`config.mk`:
```
export PLATFORM = asap7
export DESIGN_NAME = song_recorder
export DESIGN_NICKNAME = d
export VERILOG_FILES = /design/src/rtl/song_recorder.sv
export SDC_FILE = /design/constraint.sdc
export NUM_CORES = 1
export LEC_CHECK = 0
export ABC_CLOCK_PERIOD_IN_PS = 347
export BUFFER_PORTS_ARGS = -buffer_cell BUFx2_ASAP7_75t_R
export CORE_ASPECT_RATIO = 0.6
export CORE_UTILIZATION = 60
export CORNER = BC
export DETAILED_ROUTE_END_ITERATION = 8
export PLACE_DENSITY = 0.78
export REMOVE_ABC_BUFFERS = 1
export SETUP_SLACK_MARGIN = 20.0
export SLEW_MARGIN = 20
export SYNTH_ARGS = -nofsm -noshare
export SYNTH_HDL_FRONTEND = slang
export SYNTH_SLANG_ARGS = --single-unit
```
`constraint.sdc`:
```
# times in ps, capacitances in fF
create_clock -name clk -period 347 [get_ports clk]
set_input_delay 52.05 -clock clk [delete_from_list [all_inputs] [get_ports clk]]
set_output_delay 52.05 -clock clk [all_outputs]
set_load 1 [all_outputs]
```
`src/rtl/song_recorder.sv`:
```
// Note recorder/player: captures {note, duration-in-ticks} runs from a keypad
// into a small register array and replays them with the original timing.
module song_recorder #(
  parameter int DEPTH    = 32,
  parameter int TICK_DIV = 100000,
  parameter int DUR_W    = 16
) (
  input  logic                   clk,
  input  logic                   rst,
  input  logic                   mode_record,
  input  logic                   start,
  input  logic                   stop,
  input  logic [3:0]             pressed_key,
  input  logic                   key_pressed,
  output logic [3:0]             note_to_play,
  output logic                   play_note,
  output logic                   note_buzzed,
  output logic [$clog2(DEPTH):0] rec_count,
  output logic                   full,
  output logic [1:0]             state
);

  localparam int IDX_W = $clog2(DEPTH);
  localparam int CNT_W = IDX_W + 1;
  localparam int PRE_W = (TICK_DIV > 1) ? $clog2(TICK_DIV) : 1;
  localparam logic [CNT_W-1:0] DEPTH_C  = CNT_W'(DEPTH);
  localparam logic [PRE_W-1:0] PRE_LAST = PRE_W'(TICK_DIV - 1);

  typedef enum logic [1:0] {
    IDLE = 2'b00,
    REC  = 2'b01,
    PLAY = 2'b10
  } state_t;

  state_t state_q, state_d;

  logic [PRE_W-1:0]   presc_q;
  logic               tick;
  logic [3:0]         run_note_q;
  logic [DUR_W-1:0]   run_dur_q;
  logic [CNT_W-1:0]   rec_count_q;
  logic [CNT_W-1:0]   idx_q;
  logic [DUR_W-1:0]   rem_q;
  logic [3:0]         note_q;
  logic               play_q;
  logic               buzz_q;
  logic [DUR_W+3:0]   mem [DEPTH];

  logic [3:0]         sampled;
  logic               note_change;
  logic               wr_en;
  logic               rec_enter;
  logic               play_enter;
  logic               play_next;
  logic [IDX_W-1:0]   fetch_addr;
  logic [DUR_W+3:0]   rd_word;
  logic [3:0]         rd_note;
  logic [DUR_W-1:0]   rd_dur;

  assign tick        = (state_q != IDLE) && (presc_q == PRE_LAST);
  assign sampled     = key_pressed ? pressed_key : 4'd0;
  assign note_change = (sampled != run_note_q);
  assign fetch_addr  = play_enter ? '0 : IDX_W'(idx_q + CNT_W'(1));
  assign rd_word     = mem[fetch_addr];
  assign rd_note     = rd_word[DUR_W+3:DUR_W];
  assign rd_dur      = rd_word[DUR_W-1:0];

  always_comb begin
    // NOTE: every output of this block gets a default first, so no path infers a latch.
    state_d    = state_q;
    wr_en      = 1'b0;
    rec_enter  = 1'b0;
    play_enter = 1'b0;
    play_next  = 1'b0;
    case (state_q)
      IDLE: begin
        if (start && !stop) begin
          if (mode_record) begin
            state_d   = REC;
            rec_enter = 1'b1;
          end else if (rec_count_q != '0) begin
            state_d    = PLAY;
            play_enter = 1'b1;
          end
        end
      end
      REC: begin
        if (stop) begin
          state_d = IDLE;
          wr_en   = (run_dur_q != '0) && (rec_count_q < DEPTH_C);
        end else if (note_change && (run_dur_q != '0)) begin
          wr_en = 1'b1;
          if (rec_count_q == DEPTH_C - CNT_W'(1)) state_d = IDLE;
        end
      end
      PLAY: begin
        if (stop) begin
          state_d = IDLE;
        end else if (tick && (rem_q <= DUR_W'(1))) begin
          if (idx_q + CNT_W'(1) == rec_count_q) state_d = IDLE;
          else                                  play_next = 1'b1;
        end
      end
      default: state_d = IDLE;
    endcase
  end

  always_ff @(posedge clk or posedge rst) begin
    // NOTE: registered state is always assigned non-blocking.
    if (rst) state_q <= IDLE;
    else     state_q <= state_d;
  end

  // Prescaler restarts on each REC/PLAY entry so ticks align with the first cycle.
  always_ff @(posedge clk or posedge rst) begin
    if (rst)                                         presc_q <= '0;
    else if (rec_enter || play_enter || state_q == IDLE) presc_q <= '0;
    else if (tick)                                   presc_q <= '0;
    else                                             presc_q <= presc_q + PRE_W'(1);
  end

  always_ff @(posedge clk or posedge rst) begin
    if (rst) begin
      rec_count_q <= '0;
      run_note_q  <= '0;
      run_dur_q   <= '0;
    end else if (rec_enter) begin
      rec_count_q <= '0;
      run_note_q  <= '0;
      run_dur_q   <= '0;
    end else begin
      if (wr_en) rec_count_q <= rec_count_q + CNT_W'(1);
      if (state_q == REC) begin
        if (note_change) begin
          run_note_q <= sampled;
          run_dur_q  <= '0;
        end else if (tick && (run_dur_q != '1)) begin
          run_dur_q <= run_dur_q + DUR_W'(1);
        end
      end
    end
  end

  // NOTE: the note store is deliberately not reset; rec_count alone marks valid entries.
  always_ff @(posedge clk) begin
    if (wr_en) mem[rec_count_q[IDX_W-1:0]] <= {run_note_q, run_dur_q};
  end

  // Each entry is fetched straight into the output registers, so it sounds for exactly
  // its duration and the next entry takes over on the expiring tick edge.
  always_ff @(posedge clk or posedge rst) begin
    if (rst) begin
      idx_q  <= '0;
      rem_q  <= '0;
      note_q <= '0;
      play_q <= 1'b0;
      buzz_q <= 1'b0;
    end else if (play_enter || play_next) begin
      idx_q  <= play_enter ? '0 : idx_q + CNT_W'(1);
      rem_q  <= rd_dur;
      note_q <= rd_note;
      play_q <= (rd_note != 4'd0);
      buzz_q <= (rd_note != 4'd0);
    end else begin
      buzz_q <= 1'b0;
      if (state_d != PLAY) begin
        note_q <= '0;
        play_q <= 1'b0;
      end else if (tick) begin
        rem_q <= rem_q - DUR_W'(1);
      end
    end
  end

  assign note_to_play = note_q;
  assign play_note    = play_q;
  assign note_buzzed  = buzz_q;
  assign rec_count    = rec_count_q;
  assign full         = (rec_count_q == DEPTH_C);
  assign state        = state_q;

endmodule
```
==> summary.txt <==
Status -> complete, no violations
Area grow syn2layout -> 4.65%
Buffers on Ports -> 24
Synth top area share -> 0.375
Asr flop ratio synth -> 0.102
Vias -> 36900
Layout cell share with drive strength beyond 1 -> 0.289
Core Box Area -> 823 um2
Filler Cells Inserted -> 3797
Yosys warnings -> 1
Crit path required time -> 403 ps
Die area -> 953 um2
Seq/Total Area, Yosys -> 0.430
Largest family of logic cells by synthesized area -> compound AO/OA/AOI/OAI gates
Critical-path maximum fanout -> 33
DRC Markers -> 0
First-pass detailed-route iteration total -> 4
Post-route clock skew -> 10.8 ps
Reg clk slew, reported paths -> 19 ps
I/O pin cnt -> 25
Wire per inst -> 3.48 um
Final-report setup violation count -> 0
Largest cells by area after synthesis -> DFFHQNx1, AOI21x1, AND3x1, OA21x2, NAND2x1
M4 wire len -> 2.90 mm
Simple-gate share of the synthesized area -> 0.196
CP Class -> flip-flop to flip-flop
Fmax -> 2960 MHz
NetSw -> 3100 uW
Gr ovfl total -> 0
Worst slew pin tran -> 212 ps
Detailed Route Iter0 Violations -> 1255
Crit. End Element -> flip-flop
M2 WL -> 4.48 mm
Crit path cell chain -> NAND2x1 > OR4x2 > OA21x2 > BUFx10 > BUFx12f > AND2x2 > AO21x1 > OA211x2 > AOI21x1 > AOI221x1 > AOI22x1
Clk pwr share -> 0.245
Crit share post-route -> 0.974
Vias in the first global route -> 31400
Comb pwr share -> 0.290
CP peak stage delay -> 53 ps
Nets -> 3556
N_diodes -> 0
TritonCTS clock tree -> done
Main synth FF type -> DFFHQNx1
Clk sinks -> 713
Vias/cell -> 9.77
Post-synthesis compound-gate area fraction -> 0.301
Core Rows -> 82
Hold_ws -> 4.00 ps
Power Total -> 9620 uW
Max_slew headroom -> 0.338
Sequential share of power -> 0.465
CP max stage cell -> DFFASRHQNx1
Crit path launch type -> flip-flop
Setup tns final -> 0 ps
R2R Setup Slk -> 9 ps
Critical Path AT -> 394 ps
WL final -> 13.2 mm
Finished Core Util -> 0.634
Final min period -> 338 ps
Fin. max-slew vios -> 0
Final Hold Vio Count -> 0
RD Place Congestion -> 0.683
Cell with the most instances after synthesis -> DFFHQNx1
H-tree lvl count -> 2
CTS Buffer Depth -> 3
Worst skew pair latency -> 77 ps
Unrepaired setup endpoints after global routing -> true
Setup ws final -> 9.06 ps
Initial core utilization -> 0.606
Mapped Area -> 498 um2
ANT nets after route -> 0
Post-Syn Instances -> 3580
Max-Cap Viols -> 0
Top cells by count, synth -> DFFHQNx1, AND3x1, AOI21x1
Yosys cell types -> 41
CP top delay family -> compound AO/OA/AOI/OAI gates
Worst hold-check path type -> input pin to flip-flop
Chip height -> 24.3 um
Synthesized area per cell -> 0.139 um2
Int Pwr -> 6520 uW
Fraction of the mapped netlist area in adder cells -> 0
Peak VDD IR -> 6.76 mV
DP HPWL -> 8.95 mm
Synth area leader -> DFFHQNx1
Global-route wire length before repair -> 19.0 mm
Pin count of the biggest net entering global routing -> 92
Root Driver -> BUFx8
PD cells -> 18500 nW/um2
Pre-CTS setup slack -> 6.16 ps
Switching part of the total -> 0.322
M3 wire len -> 5.53 mm
Leakage power -> 0.368 uW
Num CTS Buffers -> 34
Gr usage total -> 0.160
DIE WIDTH -> 39.2 um
#FFs+latches synth -> 713
CP Buf/Inv Count -> 2
XOR/XNOR Fraction of Synth Area -> 0.00934
[through the flow]
stage | cell area (um2) | cells
6_report | 521 | 3777
5_1_grt | 521 | 3777
4_1_cts | 517 | 3752
3_5_place_dp | 500 | 3684
3_3_place_gp | 500 | 3684
2_1_floorplan | 472 | 3253
[per-layer routing]
| metal | share of wire | global-route usage | up-vias |
|---|---|---|---|
| M1 | - | - | 12700 |
| M2 | 0.34 | 0.401 | 20200 |
| M3 | 0.42 | 0.278 | 3742 |
| M4 | 0.22 | 0.0932 | 261 |
| M5 | 0.014 | 0.0161 | 36 |
| M6 | 0.0043 | 0.00349 | 2 |
| M7 | 0.000076 | 0.000236 | - |
[cells by family (layout without fill, tap and decap cells)]
logic type                after synthesis  in the layout
AOI/OAI and AO/OA                    1291           1291
xor gates and xnor gates               29             29
buffers and inverters                 452            367
DFF                                   713            713
other                                   1             73
and+or+nand+nor                      1094           1098
[flip-flops by register name (all words and copies together) (netlist names), 2 cells and up]
register	count
mem	640
presc_q	17
rem_q	16
run_dur_q	16
idx_q	6
rec_count	6
note_to_play	4
run_note_q	4
state	2
[cell type report]
| type | instances | area [um2] | area share |
|---|---|---|---|
| multi-input combinational | 2418 | 253 | 0.486 |
| sequential | 713 | 214 | 0.411 |
| timing repair buffer | 253 | 25.9 | 0.0497 |
| clock buffer | 53 | 15.0 | 0.0288 |
| tap | 206 | 6.01 | 0.0115 |
| tie | 73 | 3.19 | 0.00613 |
| inverter | 53 | 2.36 | 0.00453 |
| clock inverter | 8 | 1.05 | 0.00201 |
[worst paths after layout]
check / to / start / cells past startpoint
min in group asynchronous: note_to_play[2] / rst / 3
worst min register to register: mem[7][8] / mem[7][8] / 1
worst min-delay path: run_note_q[1] / pressed_key[1] / 4
worst max register to register: rem_q[4] / state[0] / 11
worst max-delay path: rem_q[4] / state[0] / 11
max in group asynchronous: presc_q[15] / rst / 4
[power groups by stage]
stage	registers (uW)	logic, uW	clock network, uW
2_1_floorplan	4700	1940	0
3_3_place_gp	4570	2640	0
3_5_place_dp	4590	2680	0
4_1_cts	4470	2700	2340
5_1_grt	4500	2860	2430
6_report	4470	2790	2360
[what timing repair did]
| action | in CTS | in global routing |
|---|---|---|
| endpoints found under the hold margin | 11 | 0 |
| hold buffers | 4 | 0 |
| setup endpoints to repair | 21 | 131 |
| setup buffers | 2 | 20 |
| gates resized for setup | 4 | 40 |
| gates cloned | 1 | 5 |
| pin swaps | 1 | 13 |
[layout by cell type (no fill, tap or decap), types with 8 or more instances in the layout]
master	Yosys	layout
BUFx3	1	161
OA211x2	123	123
AOI21x1	396	396
OA21x2	305	305
NAND2x1	337	334
AO221x1	124	124
AO32x1	15	15
NOR2x1	27	26
XOR2x2	8	8
XNOR2x2	21	21
INVx1	53	51
AOI22x1	8	8
AO21x1	164	162
OR4x1	26	24
AND2x2	124	121
OR2x2	29	29
AND5x1	10	10
AND3x1	430	427
OR3x1	63	62
DFFASRHQNx1	73	73
OAI21x1	37	37
OA222x2	16	16
BUFx6f	3	48
DFFHQNx1	640	640
OA22x2	64	64
BUFx16f	0	32
BUFx2	395	31
TIEHIx1	1	73
BUFx4f	0	12
AOI221x1	8	8
OAI22x1	17	17
AND4x1	37	34
[tightest hold or removal path, cell delays in order]
cell and delay [ps]:
BUFx2 15, AND4x1 14, INVx1 7, OAI21x1 5
No activity file was read; power rests on OpenSTA's default activity.
